--- config.mk ---
export PLATFORM = asap7
export DESIGN_NAME = msp430_io_display
export DESIGN_NICKNAME = d
export VERILOG_FILES = /design/src/rtl/msp430_io_pkg.sv /design/src/rtl/io_debounce.sv /design/src/rtl/msp430_io_display.sv
export SDC_FILE = /design/constraint.sdc
export NUM_CORES = 1
export LEC_CHECK = 0
export BUFFER_PORTS_ARGS = -buffer_cell BUFx2_ASAP7_75t_R
export CORE_MARGIN = 2
export CORE_UTILIZATION = 30
export CORNER = WC
export CTS_CLUSTER_DIAMETER = 50
export CTS_CLUSTER_SIZE = 25
export DETAILED_ROUTE_END_ITERATION = 16
export SLEW_MARGIN = 20
export SYNTH_ARGS = -nofsm -noshare
export SYNTH_HDL_FRONTEND = slang
export SYNTH_SLANG_ARGS = --single-unit
--- constraint.sdc ---
# times in ps, capacitances in fF
create_clock -name Clk -period 540 [get_ports Clk]
set_clock_uncertainty 10 [all_clocks]
set_input_delay 54 -clock Clk [delete_from_list [all_inputs] [get_ports Clk]]
set_output_delay 54 -clock Clk [all_outputs]
set_load 0.5 [all_outputs]
--- src/rtl/msp430_io_pkg.sv ---
// Shared definitions for the MSP430 I/O display peripheral: register word
// addresses, CTRL bit positions, the blank digit code and the hex to
// seven-segment encoder (active-low, bit order {g,f,e,d,c,b,a}).
package msp430_io_pkg;

  localparam logic [3:0] ADDR_CTRL     = 4'd8;
  localparam logic [3:0] ADDR_IN_STATE = 4'd9;
  localparam logic [3:0] ADDR_IN_FLAGS = 4'd10;
  localparam logic [3:0] ADDR_ID       = 4'd11;

  localparam int CTRL_DISP_EN  = 0;
  localparam int CTRL_IRQ_EN   = 1;
  localparam int CTRL_BLINK_EN = 2;

  localparam logic [4:0] BLANK_CODE = 5'h10;
  localparam logic [6:0] SEG_OFF    = 7'h7F;

  // Active-low segment pattern for one hex digit; lower-case b and d keep
  // them distinct from 8 and 0.
  function automatic logic [6:0] hex_to_seg(input logic [3:0] hex);
    logic [6:0] seg;
    case (hex)
      4'h0: seg = 7'b1000000;
      4'h1: seg = 7'b1111001;
      4'h2: seg = 7'b0100100;
      4'h3: seg = 7'b0110000;
      4'h4: seg = 7'b0011001;
      4'h5: seg = 7'b0010010;
      4'h6: seg = 7'b0000010;
      4'h7: seg = 7'b1111000;
      4'h8: seg = 7'b0000000;
      4'h9: seg = 7'b0010000;
      4'hA: seg = 7'b0001000;
      4'hB: seg = 7'b0000011;
      4'hC: seg = 7'b1000110;
      4'hD: seg = 7'b0100001;
      4'hE: seg = 7'b0000110;
      default: seg = 7'b0001110;
    endcase
    return seg;
  endfunction

endpackage

--- src/rtl/io_debounce.sv ---
// One user input: two-flop synchroniser followed by a debouncer that only
// accepts a new level after it has been seen for DEB_CYCLES consecutive
// cycles. Also reports the cycle in which the accepted level rises.
module io_debounce #(
  parameter int DEB_CYCLES = 16
) (
  input  logic clk_i,
  input  logic rst_ni,
  input  logic raw_i,
  output logic level_o,
  output logic rise_o
);

  localparam int CW = $clog2(DEB_CYCLES);
  localparam logic [CW-1:0] CNT_LAST = CW'(DEB_CYCLES - 1);

  logic          sync1_q, sync2_q;
  logic          level_q, level_d;
  logic [CW-1:0] cnt_q, cnt_d;

  // Count cycles of disagreement; any agreement restarts the count.
  always_comb begin
    level_d = level_q;
    cnt_d   = '0;
    if (sync2_q != level_q) begin
      if (cnt_q == CNT_LAST) begin
        level_d = sync2_q;
      end else begin
        cnt_d = cnt_q + 1'b1;
      end
    end
  end

  // Synchroniser, accepted level and stability counter.
  always_ff @(posedge clk_i or negedge rst_ni) begin
    if (!rst_ni) begin
      sync1_q <= 1'b0;
      sync2_q <= 1'b0;
      level_q <= 1'b0;
      cnt_q   <= '0;
    end else begin
      sync1_q <= raw_i;
      sync2_q <= sync1_q;
      level_q <= level_d;
      cnt_q   <= cnt_d;
    end
  end

  assign level_o = level_q;
  assign rise_o  = level_d & ~level_q;

endmodule

--- src/rtl/msp430_io_display.sv ---
// Memory-mapped seven-segment display and debounced user inputs for the
// MSP430 data bus, with sticky rising-edge flags, a level interrupt and
// display blinking. Defining MSP430_IO_DISP_SCAN_EN switches the display
// to multiplexed scanning with a Digit_sel output.
module msp430_io_display
  import msp430_io_pkg::*;
#(
  parameter int N_DIGITS   = 6,
  parameter int N_INPUTS   = 4,
  parameter int DEB_CYCLES = 16,
  parameter int BLINK_DIV  = 2**22
) (
  input  logic                  Clk,
  input  logic                  Rst,
  input  logic [3:0]            Bus_addr,
  input  logic                  Bus_wr_en,
  input  logic [15:0]           Bus_wr_data,
  input  logic                  Bus_rd_en,
  output logic [15:0]           Bus_rd_data,
  output logic                  Bus_rd_valid,
  input  logic [N_INPUTS-1:0]   User_input,
  output logic                  Irq,
`ifdef MSP430_IO_DISP_SCAN_EN
  output logic [N_DIGITS-1:0]   Digit_sel,
`endif
  output logic [7*N_DIGITS-1:0] Seven_seg
);

  localparam int BW = (BLINK_DIV > 1) ? $clog2(BLINK_DIV) : 1;
  localparam logic [BW-1:0] BLINK_LAST = BW'(BLINK_DIV - 1);
  localparam logic [15:0] ID_VALUE = {4'(N_DIGITS), 5'(N_INPUTS), 7'h0};

  logic [4:0]          digit_q [N_DIGITS];
  logic [4:0]          digit_d [N_DIGITS];
  logic [2:0]          ctrl_q, ctrl_d;
  logic [N_INPUTS-1:0] flags_q, flags_d;
  logic [N_INPUTS-1:0] deb_level, deb_rise, w1c;
  logic                irq_q;
  logic [15:0]         rd_mux, rd_data_q;
  logic                rd_valid_q;
  logic [BW-1:0]       blink_cnt_q;
  logic                blink_phase_q;
  logic [6:0]          digit_seg [N_DIGITS];
  logic                unused_wr_bits;

  assign unused_wr_bits = ^Bus_wr_data;

  for (genvar i = 0; i < N_INPUTS; i++) begin : g_deb
    io_debounce #(.DEB_CYCLES(DEB_CYCLES)) u_deb (
      .clk_i   (Clk),
      .rst_ni  (Rst),
      .raw_i   (User_input[i]),
      .level_o (deb_level[i]),
      .rise_o  (deb_rise[i])
    );
  end

  // Bus writes and flag update; a new rise beats a coincident clear.
  always_comb begin
    for (int k = 0; k < N_DIGITS; k++) begin
      digit_d[k] = digit_q[k];
      if (Bus_wr_en && Bus_addr == 4'(k)) digit_d[k] = Bus_wr_data[4:0];
    end
    ctrl_d = ctrl_q;
    if (Bus_wr_en && Bus_addr == ADDR_CTRL) ctrl_d = Bus_wr_data[2:0];
    w1c = '0;
    if (Bus_wr_en && Bus_addr == ADDR_IN_FLAGS) w1c = Bus_wr_data[N_INPUTS-1:0];
    flags_d = (flags_q & ~w1c) | deb_rise;
  end

  // Read multiplexer on the current (pre-write) register contents.
  always_comb begin
    rd_mux = '0;
    for (int k = 0; k < N_DIGITS; k++) begin
      if (Bus_addr == 4'(k)) rd_mux = {11'b0, digit_q[k]};
    end
    case (Bus_addr)
      ADDR_CTRL:     rd_mux = {13'b0, ctrl_q};
      ADDR_IN_STATE: rd_mux[N_INPUTS-1:0] = deb_level;
      ADDR_IN_FLAGS: rd_mux[N_INPUTS-1:0] = flags_q;
      ADDR_ID:       rd_mux = ID_VALUE;
      default:       ;
    endcase
  end

  // Register file, flags, interrupt and registered read port.
  always_ff @(posedge Clk or negedge Rst) begin
    if (!Rst) begin
      for (int k = 0; k < N_DIGITS; k++) digit_q[k] <= BLANK_CODE;
      ctrl_q     <= '0;
      flags_q    <= '0;
      irq_q      <= 1'b0;
      rd_data_q  <= '0;
      rd_valid_q <= 1'b0;
    end else begin
      for (int k = 0; k < N_DIGITS; k++) digit_q[k] <= digit_d[k];
      ctrl_q     <= ctrl_d;
      flags_q    <= flags_d;
      irq_q      <= ctrl_q[CTRL_IRQ_EN] & (|flags_q);
      rd_data_q  <= Bus_rd_en ? rd_mux : 16'h0;
      rd_valid_q <= Bus_rd_en;
    end
  end

  // Free-running blink timebase, independent of blink_en.
  always_ff @(posedge Clk or negedge Rst) begin
    if (!Rst) begin
      blink_cnt_q   <= '0;
      blink_phase_q <= 1'b0;
    end else if (blink_cnt_q == BLINK_LAST) begin
      blink_cnt_q   <= '0;
      blink_phase_q <= ~blink_phase_q;
    end else begin
      blink_cnt_q   <= blink_cnt_q + 1'b1;
    end
  end

  // Per-digit pattern after display enable, blank bit and blink gating.
  always_comb begin
    for (int k = 0; k < N_DIGITS; k++) begin
      digit_seg[k] = SEG_OFF;
      if (ctrl_q[CTRL_DISP_EN] && !digit_q[k][4] &&
          !(ctrl_q[CTRL_BLINK_EN] && blink_phase_q)) begin
        digit_seg[k] = hex_to_seg(digit_q[k][3:0]);
      end
    end
  end

`ifdef MSP430_IO_DISP_SCAN_EN
  localparam int IW = (N_DIGITS > 1) ? $clog2(N_DIGITS) : 1;
  localparam logic [IW-1:0] SCAN_LAST = IW'(N_DIGITS - 1);

  logic [9:0]    slot_cnt_q;
  logic [IW-1:0] scan_idx_q;

  // Scan slot timer; advances to the next digit every 1024 cycles.
  always_ff @(posedge Clk or negedge Rst) begin
    if (!Rst) begin
      slot_cnt_q <= '0;
      scan_idx_q <= '0;
    end else begin
      slot_cnt_q <= slot_cnt_q + 1'b1;
      if (slot_cnt_q == 10'h3FF) begin
        scan_idx_q <= (scan_idx_q == SCAN_LAST) ? '0 : scan_idx_q + 1'b1;
      end
    end
  end

  // Only the active digit's pattern goes out, on the digit-0 segment pins.
  always_comb begin
    Seven_seg = '1;
    Digit_sel = '1;
    for (int k = 0; k < N_DIGITS; k++) begin
      if (scan_idx_q == IW'(k)) begin
        Seven_seg[6:0] = digit_seg[k];
        if (ctrl_q[CTRL_DISP_EN]) Digit_sel[k] = 1'b0;
      end
    end
  end
`else
  // Static drive: every digit has its own segment pins.
  always_comb begin
    Seven_seg = '1;
    for (int k = 0; k < N_DIGITS; k++) Seven_seg[7*k +: 7] = digit_seg[k];
  end
`endif

  assign Irq          = irq_q;
  assign Bus_rd_data  = rd_data_q;
  assign Bus_rd_valid = rd_valid_q;

endmodule

==> results of run 1 <==
==> cell type report <==
| cell class | instances | area [sq um] |
|---|---|---|
| Clock buffer | 13 | 1.414 |
| Clock inverter | 2 | 0.1750 |
| Multi-Input combinational cell | 419 | 43.17 |
| Fill cell | 1371 | 176.0 |
| Timing Repair Buffer | 114 | 8.354 |
| Tie cell | 104 | 4.549 |
| Sequential cell | 96 | 36.39 |
| Tap cell | 122 | 3.558 |
| Inverter | 47 | 2.056 |
==> stage by stage <==
step	hold WS [ps]	setup slack, ps
finish	0.3552	28.89
global route	0.8619	2.236
CTS	0.1743	7.331
detailed placement	51.02	35.43
global placement	50.90	40.73
floorplan	1.158	3.426
==> kinds of logic (layout without fill, tap and decap cells) <==
kind of cell,Yosys count,after routing
other,2,104
AO/OA/AOI/OAI,159,159
adder cells (fa/ha/maj),6,6
buffers and inverters,87,176
XOR/XNOR,29,29
flip-flops,96,96
AND/OR/NAND/NOR,225,225
==> power by group through the flow <==
| stage | Sequential [W] | Combinational (W) | Clock [W] |
|---|---|---|---|
| CTS | 0.000182 | 0.000177 | 0.0000912 |
| global placement | 0.000186 | 0.000174 | 0 |
| floorplan | 0.000165 | 0.000154 | 0 |
| finish | 0.000180 | 0.000182 | 0.0000893 |
| detailed placement | 0.000186 | 0.000174 | 0 |
| global route | 0.000182 | 0.000193 | 0.0000959 |
==> timing repair <==
item	in CTS	in global routing
endpoints found under the setup margin	0	4
hold buffers	19	2
setup buffers	0	10
endpoints found under the hold margin	69	8
==> flip-flops by register name, summed over array words and instances, names as in the netlist, 3 cells and up <==
signal and flops:
blink_cnt_q 22, g_deb.u_deb.sync2_q 4, g_deb.u_deb.sync1_q 4, g_deb.u_deb.cnt_q 16
ctrl_q 3, flags_q 4, g_deb.u_deb.level_o 4, digit_q 30
Bus_rd_data 6
==> cells in the final DEF (no fill, tap or decap), types with 8 or more instances in the layout <==
cell,instances
AND2x2,38
AND3x1,27
AO21x1,47
AO221x1,30
BUFx2,114
BUFx4,10
DFFASRHQNx1,96
INVx1,47
NAND2x1,60
NOR2x1,28
OA21x2,40
OAI21x1,24
OR2x2,17
OR3x1,41
OR4x1,8
TIEHIx1,96
TIELOx1,8
XOR2x2,22
==> layer usage <==
metal | share of wire, % | routed length, um | up-vias | track usage (%)
M1 | - | - | 2337 | -
M2 | 39 | 685 | 3404 | 10.60
M3 | 50 | 886 | 290 | 10.25
M4 | 7.1 | 125 | 55 | 1.329
M5 | 3.8 | 67 | 0 | 1.504
M6 | 0 | 0 | 0 | 0
M7 | 0 | 0 | - | 0
==> worst paths after layout <==
path                            slack [ps]                endpoint              startpoint
worst max-delay path                    29            Seven_seg[8]             digit_q[20]
worst max register to register          33           blink_phase_q          blink_cnt_q[2]
min in group Clk                         8         Bus_rd_data[13]             Bus_addr[0]
worst min-delay path                   0.4  g_deb[1].u_deb.sync1_q                     Rst
max in group asynchronous              360              flags_q[2]                     Rst
worst min register to register          54  g_deb[3].u_deb.sync2_q  g_deb[3].u_deb.sync1_q
==> worst max-delay path, cell delays in order (launching register included) <==
cell and delay [ps]:
DFFASRHQNx1 137, INVx1 70, XNOR2x2 70, AO221x1 44, BUFx2 31
==> results.py, run 1 <==
metrics = {
    "logic_synthesis": {
        "syn_inst": 604,
        "yosysMostFrequentCell": "DFFASRHQNx1",
        "synth_compound_area_share_pct": 20.95,
        "synth_top_cell_area_share_pct": 43.00,
        "synth-xor-area-share_pct": 5.495,
        "yosysUniqueCellTypes": 28,
        "synth_seq_cells": 96,
        "async_reset_ff_share_pct": 100.0,
        "netlist_area_sq_um": 84.64,
        "ys_seq_area_share_pct": 43.00,
        "synthTopCellsByCount": "96 x DFFASRHQNx1, 60 x NAND2x1, 47 x AO21x1, 47 x INVx1, 41 x OR3x1",
        "avgSynthCellArea_sq_um": 0.1401,
        "synth_comb_area_leader": "simple AND/OR/NAND/NOR gates",
        "synth-simple-area-share_pct": 23.63,
        "yosys_warnings": 1,
        "synth.largest_area_cell": "DFFASRHQNx1",
        "synth_area_leaders": "DFFASRHQNx1 43%, NAND2x1 6.2%, AO221x1 5.2%, AO21x1 4.9%, OA21x2 4.8%",
        "synthAdderAreaFrac_pct": 0.9302,
        "ys.flop_type": "DFFASRHQNx1",
    },
    "pwr": {
        "leakage_nw": 928.3,
        "switchingPower_w": 0.0001640,
        "clkPwrFrac_pct": 19.8,
        "switching_share_pct": 36.40,
        "p_int_w": 0.0002856,
        "power_frac_comb_pct": 40.3,
        "p_total_w": 0.0004506,
        "pwr-share-seq_pct": 39.9,
        "power_per_cell_area_nw_per_um2": 4521,
        "peakVddDrop_v": 0.0009549,
    },
    "worst_hold_path": {
        "hold_path.class": "input port to asynchronous set/reset pin",
    },
    "floorplanning": {
        "start_util_pct": 30.70,
        "die_x_um": 20.80,
        "ios": 88,
        "die_h_um": 20.80,
        "die_area_sq_um": 432.5,
        "num_rows": 61,
        "core_area_sq_um": 275.7,
    },
    "drt": {
        "wl_per_cell_um": 1.924,
        "drc": 0,
        "num_vias": 6086,
        "first_pass_iters": 4,
        "drtIter0Drc": 121,
        "via_per_inst": 6.637,
        "antenna_left": 0,
        "routed_wl_um": 1764,
    },
    "critical_path": {
        "cp.arrival_ps": 447,
        "end_kind": "output port",
        "cp.required_ps": 476,
        "crit_type": "flip-flop to output port",
        "critPathLaunchType": "flip-flop",
        "reg2reg_depth": 5,
        "worst-path-max-fanout": 7,
    },
    "global_route": {
        "grt_max_degree": 53,
        "grt.total_usage_pct": 4.884,
        "grt_pass1_vias": 5420,
        "grt_pass1_wl_um": 2772,
        "grt_overflow": 0,
    },
    "placed_design": {
        "dpl.hpwl_um": 1318,
        "place_congestion": 0.5568,
        "portBuffers": 68,
        "placed_cells_incl_taps": 871,
        "place_area_sq_um": 95.82,
    },
    "timing": {
        "hold_violations": 0,
        "min_period_over_period_pct": 94.65,
        "worst_pin_slew_ps": 213.8,
        "setup_viol": 0,
        "slew_violations": 0,
        "rsz0062_at_grt": "no",
        "slew_headroom_pct": 33.19,
        "tns_ps": 0,
        "max_freq_ghz": 1.957,
        "period_minus_slack_ps": 511.1,
    },
    "clock_network": {
        "numCtsBuffers": 9,
        "root_buffer": "BUFx4",
        "cts_tree": "built",
        "cts_max_path_buffers": 2,
        "cts.clk_slew.worst_paths_ps": 42,
        "ctsResizeCount": 0,
        "clock_latency_ps": 96,
        "htreeDepth": 3,
        "clock-sinks": 96,
    },
    "status": {
        "status": "complete, no violations",
    },
    "final_layout": {
        "n_antenna_cell": 0,
        "fin_nets": 819,
        "utilization_pct": 36.15,
        "area_growth_syn_to_layout_pct": 17.76,
        "drive_gt1_share_pct": 34.34,
        "stdcell_count": 917,
        "post-route-cell-area_sq_um": 99.67,
    },
    "flow_run": {
        "cap_viol_max_count": 0,
    },
}
Note: power is estimated with default switching activity, not from simulation.
==> inputs of run 2 (changes only) <==
ABC_AREA = 1   (was default)
==> run 2 against run 1 <==
  * Combinational power up 12%
  * Synthesized cell count increased by 10%
  * Sequential power down 13%
  * Critical path depth grew 1
  * Final cell count up 10%
  * Sequential share of layout area down 1.7 points
  * First-iteration DRC count up 7.4%
  * Setup slack worse by 7.8 ps
==> results.py, run 2 <==
metrics = {
    "final_layout": {
        "drive_gt1_share_pct": 28.38,
        "utilization_pct": 36.86,
        "final_cell_mix": "117 x BUFx2, 113 x INVx1, 96 x DFFASRHQNx1, 96 x TIEHIx1, 82 x AO21x1",
        "largest_reg_flops": 30,
        "fill_cells": 1442,
        "area_growth_syn_to_layout_pct": 20.46,
        "reg_top3": "digit_q: 30 flops, blink_cnt_q: 22 flops, g_deb.u_deb.cnt_q: 16 flops",
        "top_register": "digit_q",
        "fin_nets": 911,
        "seqCellArea_sq_um": 36.39,
        "final_common_cell": "BUFx2",
        "multiInputGateArea_sq_um": 43.83,
        "post-route-cell-area_sq_um": 104.6,
        "n_antenna_cell": 0,
    },
    "critical_path": {
        "rrSetupSlack_ps": 95,
        "worst-path-max-fanout": 5,
        "crit_type": "flip-flop to output port",
        "cp.required_ps": 476,
        "cp.arrival_ps": 455,
        "critPathLaunchType": "flip-flop",
        "end_kind": "output port",
    },
    "drt": {
        "via_per_inst": 6.152,
        "num_vias": 6226,
        "drc": 0,
        "first_pass_iters": 4,
        "wl_per_cell_um": 1.775,
        "antenna_left": 0,
        "wl_m4_um": 126,
        "routed_wl_um": 1796,
        "wl_m3_um": 885,
        "drtIter0Drc": 130,
        "m2_length_um": 725,
    },
    "logic_synthesis": {
        "synthTopCellsByCount": "117 x INVx1, 96 x DFFASRHQNx1, 82 x AO21x1, 80 x NOR2x1, 62 x NAND2x1",
        "yosysUniqueCellTypes": 31,
        "avgSynthCellArea_sq_um": 0.1302,
        "synth_top_cell_area_share_pct": 41.90,
        "async_reset_ff_share_pct": 100.0,
        "synth_comb_area_leader": "simple AND/OR/NAND/NOR gates",
        "yosysMostFrequentCell": "INVx1",
        "synth_compound_area_share_pct": 21.91,
        "netlist_area_sq_um": 86.85,
        "synth.largest_area_cell": "DFFASRHQNx1",
        "synthAdderAreaFrac_pct": 0,
        "syn_inst": 667,
        "synth_area_leaders": "DFFASRHQNx1 42%, AO21x1 8.3%, NOR2x1 8.1%, NAND2x1 6.2%, INVx1 5.9%",
        "synth-xor-area-share_pct": 3.895,
        "yosys_warnings": 1,
        "ys_seq_area_share_pct": 41.90,
        "ys.flop_type": "DFFASRHQNx1",
        "synth-simple-area-share_pct": 24.48,
        "synth_seq_cells": 96,
    },
    "global_route": {
        "grt_pass1_vias": 5620,
        "grt_pass1_wl_um": 2819,
        "grt_max_degree": 40,
        "grt.total_usage_pct": 4.915,
        "grt_overflow": 0,
    },
    "clock_network": {
        "clock_latency_ps": 98,
        "cts_max_path_buffers": 2,
        "clock-sinks": 96,
        "cts_tree": "built",
        "root_buffer": "BUFx4",
        "cts.clk_slew.worst_paths_ps": 40,
        "numCtsBuffers": 9,
        "htreeDepth": 3,
    },
    "placed_design": {
        "dpl.hpwl_um": 1381,
        "portBuffers": 68,
        "place_congestion": 0.5561,
        "place_area_sq_um": 99.22,
    },
    "floorplanning": {
        "die_h_um": 21.01,
        "start_util_pct": 30.60,
        "die_x_um": 21.01,
        "ios": 88,
        "die_area_sq_um": 441.6,
        "core_area_sq_um": 283.8,
        "num_rows": 62,
    },
    "timing": {
        "hold_violations": 0,
        "slew_headroom_pct": 46.34,
        "holdWs_ps": 8.135,
        "worst_pin_slew_ps": 171.7,
        "setup_viol": 0,
        "period_minus_slack_ps": 518.9,
        "max_freq_ghz": 1.927,
        "slew_violations": 0,
        "min_period_over_period_pct": 96.09,
        "tns_ps": 0,
    },
    "pwr": {
        "p_total_w": 0.0004625,
        "leakage_nw": 973.8,
        "power_per_cell_area_nw_per_um2": 4420,
        "peakVddDrop_v": 0.001316,
    },
    "flow_run": {
        "cap_viol_max_count": 0,
    },
    "worst_hold_path": {
        "hold_path.class": "input port to flip-flop",
    },
    "status": {
        "status": "complete, no violations",
    },
}
-- run 2: changes by cell type after synthesis, sizes merged, moves of 10 or more --
| cell | delta |
|---|---|
| OR2 | -17 |
| NOR2 | +57 |
| OAI21 | -10 |
| OR3 | -31 |
| AO21 | +35 |
| INV | +71 |
| AO221 | -18 |
| BUF | -19 |
| AOI21 | +11 |
-- run 2: area by class of cell --
type,instances,share of cell area (%)
Multi-Input combinational cell,431,41.89
Sequential cell,96,34.78
Timing Repair Buffer,123,8.668
Inverter,118,5.003
Tie cell,104,4.348
Tap cell,124,3.456
Clock buffer,13,1.630
Clock inverter,3,0.2230
-- run 2: repair_timing --
item,in CTS,in global routing
gates cloned,0,1
endpoints found under the hold margin,53,3
gates resized for setup,5,2
setup buffers,2,14
pin swaps,0,1
endpoints found under the setup margin,35,24
hold buffers,25,3
-- run 2: worst paths after layout --
| path | from | endpoint | cells past startpoint |
|---|---|---|---|
| setup / recovery | ctrl_q[0] | Seven_seg[32] | 5 |
| hold / removal | Bus_wr_data[3] | flags_q[3] | 4 |
| setup reg to reg | blink_cnt_q[0] | blink_cnt_q[19] | 7 |
| hold reg to reg | g_deb[3].u_deb.sync1_q | g_deb[3].u_deb.sync2_q | 1 |
| max in group asynchronous | Rst | g_deb[1].u_deb.cnt_q[1] | 4 |
| min in group asynchronous | Rst | g_deb[2].u_deb.level_o | 3 |
-- run 2: cell families after synthesis --
kind of cell / Yosys count
buffers and inverters: 139
XOR/XNOR: 21
AO/OA/AOI/OAI: 181
other: 2
flip-flops: 96
AND/OR/NAND/NOR: 228
-- run 2: where the power goes --
part	leakage (nW)	total [W]	internal [W]	switching (W)
Sequential	205	0.000156	0.000139	0.0000171
Clock	34.4	0.000102	0.0000485	0.0000536
Combinational	735	0.000204	0.000102	0.000102
-- run 2: through the flow --
step	worst slack [ps]	cells
2_1_floorplan	123.6	769
3_3_place_gp	72.23	951
3_5_place_dp	63.31	951
4_1_cts	1.874	994
5_1_grt	-1.453	1012
6_report	21.13	1012
-- run 2: metal layers --
layer  track usage (%)  up-vias  part of all wire (%)
M1                   -     2468                     -
M2               10.77     3450                    40
M3               10.21      258                    49
M4               1.676       50                   7.0
M5               1.202        0                   3.2
M6                   0        0                     0
M7                   0        -                     0
-- run 2: critical path, cell delays in order, from the launching register on --
cell and delay [ps]:
DFFASRHQNx1 124, AO21x2 71, NOR2x1 41, INVx1 35, AO221x1 53, BUFx2 31
==> inputs of run 3 (changes only) <==
clock period = 549 ps   (was 540 ps; I/O delays follow)
==> run 3 against run 2 <==
  * Global-route usage about the same
  * Die area unchanged
  * Design area decreased by 0.79%
  * Setup slack improved by 3.5 ps
  * Routed wire length decreased by 0.89%
  * Flip-flop and latch count unchanged
  * First-iteration DRC count increased by 3.1%
  * Non-clock buffer count decreased by 13
  * Critical path depth increased by 2
  * Sequential power about the same
  * Critical path type unchanged
  * Critical endpoint is now Seven_seg[28]
==> results.py, run 3 (synthesized netlist as in run 2, its figures left out) <==
metrics = {
    "clock_network": {
        "cts.clk_slew.worst_paths_ps": 43,
        "clock_latency_ps": 98,
        "clock-sinks": 96,
        "cts_max_path_buffers": 2,
        "numCtsBuffers": 9,
        "htreeDepth": 3,
        "cts_tree": "built",
        "root_buffer": "BUFx4",
    },
    "global_route": {
        "grt_pass1_vias": 5651,
        "groute.layer.m2.usage_pct": 11.01,
        "grt.busiest_layer": "M2",
        "grt_max_degree": 55,
        "grt_pass1_wl_um": 2832,
        "use_m3_pct": 10.15,
        "grt.total_usage_pct": 4.911,
        "grt_overflow": 0,
        "grtUsagem4_pct": 1.685,
    },
    "placed_design": {
        "place_ws_ps": 86.07,
        "place_congestion": 0.5581,
        "dpl.hpwl_um": 1397,
        "portBuffers": 68,
    },
    "critical_path": {
        "cp.arrival_ps": 459,
        "max_stage_delay_ps": 120,
        "worst-path-max-fanout": 7,
        "critPathTopFamily": "flip-flops",
        "path_depth": 7,
        "crit_top_cell": "NAND2x1",
        "cp.required_ps": 484,
        "reg2reg_depth": 6,
        "critPathLaunchType": "flip-flop",
        "slowest_stage": "DFFASRHQNx1",
        "crit_type": "flip-flop to output port",
        "crit_chain": "INVx2 > NAND2x1 > NAND2x1 > AO21x1 > OA21x2 > OR3x1 > BUFx2",
        "worst-path-buf-inv": 2,
        "end_kind": "output port",
    },
    "floorplanning": {
        "die_h_um": 21.01,
        "die_x_um": 21.01,
        "num_rows": 62,
        "die_area_sq_um": 441.6,
        "core_area_sq_um": 283.8,
        "start_util_pct": 30.60,
        "ios": 88,
    },
    "timing": {
        "rsz0062_at_grt": "no",
        "holdWs_ps": 6.127,
        "worst_pin_slew_ps": 214.7,
        "layout_setup_ws_ps": 24.62,
        "setup_viol": 0,
        "slew_headroom_pct": 32.90,
        "hold_violations": 0,
        "period_minus_slack_ps": 524.4,
        "tns_ps": 0,
        "slew_violations": 0,
        "min_period_over_period_pct": 95.52,
        "max_freq_ghz": 1.907,
    },
    "drt": {
        "antenna_left": 0,
        "drtIter0Drc": 134,
        "first_pass_iters": 4,
        "wl_m4_um": 130,
        "wl_per_cell_um": 1.784,
        "wl_m3_um": 900,
        "m2_length_um": 702,
        "drc": 0,
        "routed_wl_um": 1780,
        "num_vias": 6151,
        "via_per_inst": 6.163,
    },
    "final_layout": {
        "seqCellArea_sq_um": 36.39,
        "top_register": "digit_q",
        "fill_cells": 1450,
        "drive_gt1_share_pct": 27.23,
        "final_cell_mix": "114 x INVx1, 102 x BUFx2, 96 x DFFASRHQNx1, 96 x TIEHIx1, 81 x AO21x1",
        "reg_top3": "digit_q: 30 flops, blink_cnt_q: 22 flops, g_deb.u_deb.cnt_q: 16 flops",
        "area_growth_syn_to_layout_pct": 19.51,
        "utilization_pct": 36.57,
        "final_common_cell": "INVx1",
        "multiInputGateArea_sq_um": 43.74,
        "n_antenna_cell": 0,
        "fin_nets": 897,
        "largest_reg_flops": 30,
    },
    "pwr": {
        "power_per_cell_area_nw_per_um2": 4402,
        "leakage_nw": 964.8,
        "peakVddDrop_v": 0.001253,
        "p_total_w": 0.0004569,
    },
    "worst_hold_path": {
        "hold_path.class": "input port to asynchronous set/reset pin",
    },
    "status": {
        "status": "complete, no violations",
    },
    "flow_run": {
        "cap_viol_max_count": 0,
    },
}
==> run 3: final cells by class <==
| cell class | count | share of cell area [%] |
|---|---|---|
| clock buffers | 14 | 1.812 |
| clock inverters | 2 | 0.1826 |
| inverters | 118 | 5.029 |
| multi-input cells | 430 | 42.14 |
| flip-flops and latches | 96 | 35.06 |
| well taps | 124 | 3.484 |
| tie cells | 104 | 4.383 |
| repair buffers | 110 | 7.908 |
==> run 3: routing by layer <==
layer  vias to the layer above  part of all wire, %
M3                         266                   51
M6                           0                    0
M4                          48                  7.3
M5                           0                  2.6
M2                        3398                   39
M1                        2439                    -
M7                           -                    0
==> run 3: worst paths after layout <==
kind | from | slack [ps] | to
worst max-delay path | digit_q[6] | 25 | Seven_seg[28]
worst min-delay path | Rst | 6 | blink_cnt_q[7]
worst max register to register | blink_cnt_q[0] | 100 | blink_cnt_q[21]
worst min register to register | g_deb[3].u_deb.sync1_q | 57 | g_deb[3].u_deb.sync2_q
max in group asynchronous | Rst | 366 | blink_cnt_q[10]
min in group Clk | Bus_wr_data[2] | 7 | ctrl_q[2]
==> run 3: timing repair <==
item | 4_1_cts | 5_1_grt
endpoints found under the hold margin | 58 | 1
setup buffers | 6 | 5
cloned | 0 | 0
setup endpoints to repair | 13 | 11
hold buffers | 21 | 1
resized for setup | 3 | 2
==> run 3: stage by stage <==
stage	instance area (sq um)	cells
finish	103.8	998
global route	103.8	998
CTS	103.3	992
detailed placement	99.14	949
global placement	99.14	949
floorplan	91.31	769
==> run 3: power breakdown <==
part           leakage [nW]  switching, W  internal, W
Clock                  37.4     0.0000533    0.0000522
Sequential              205     0.0000192     0.000136
Combinational           723     0.0000968    0.0000981
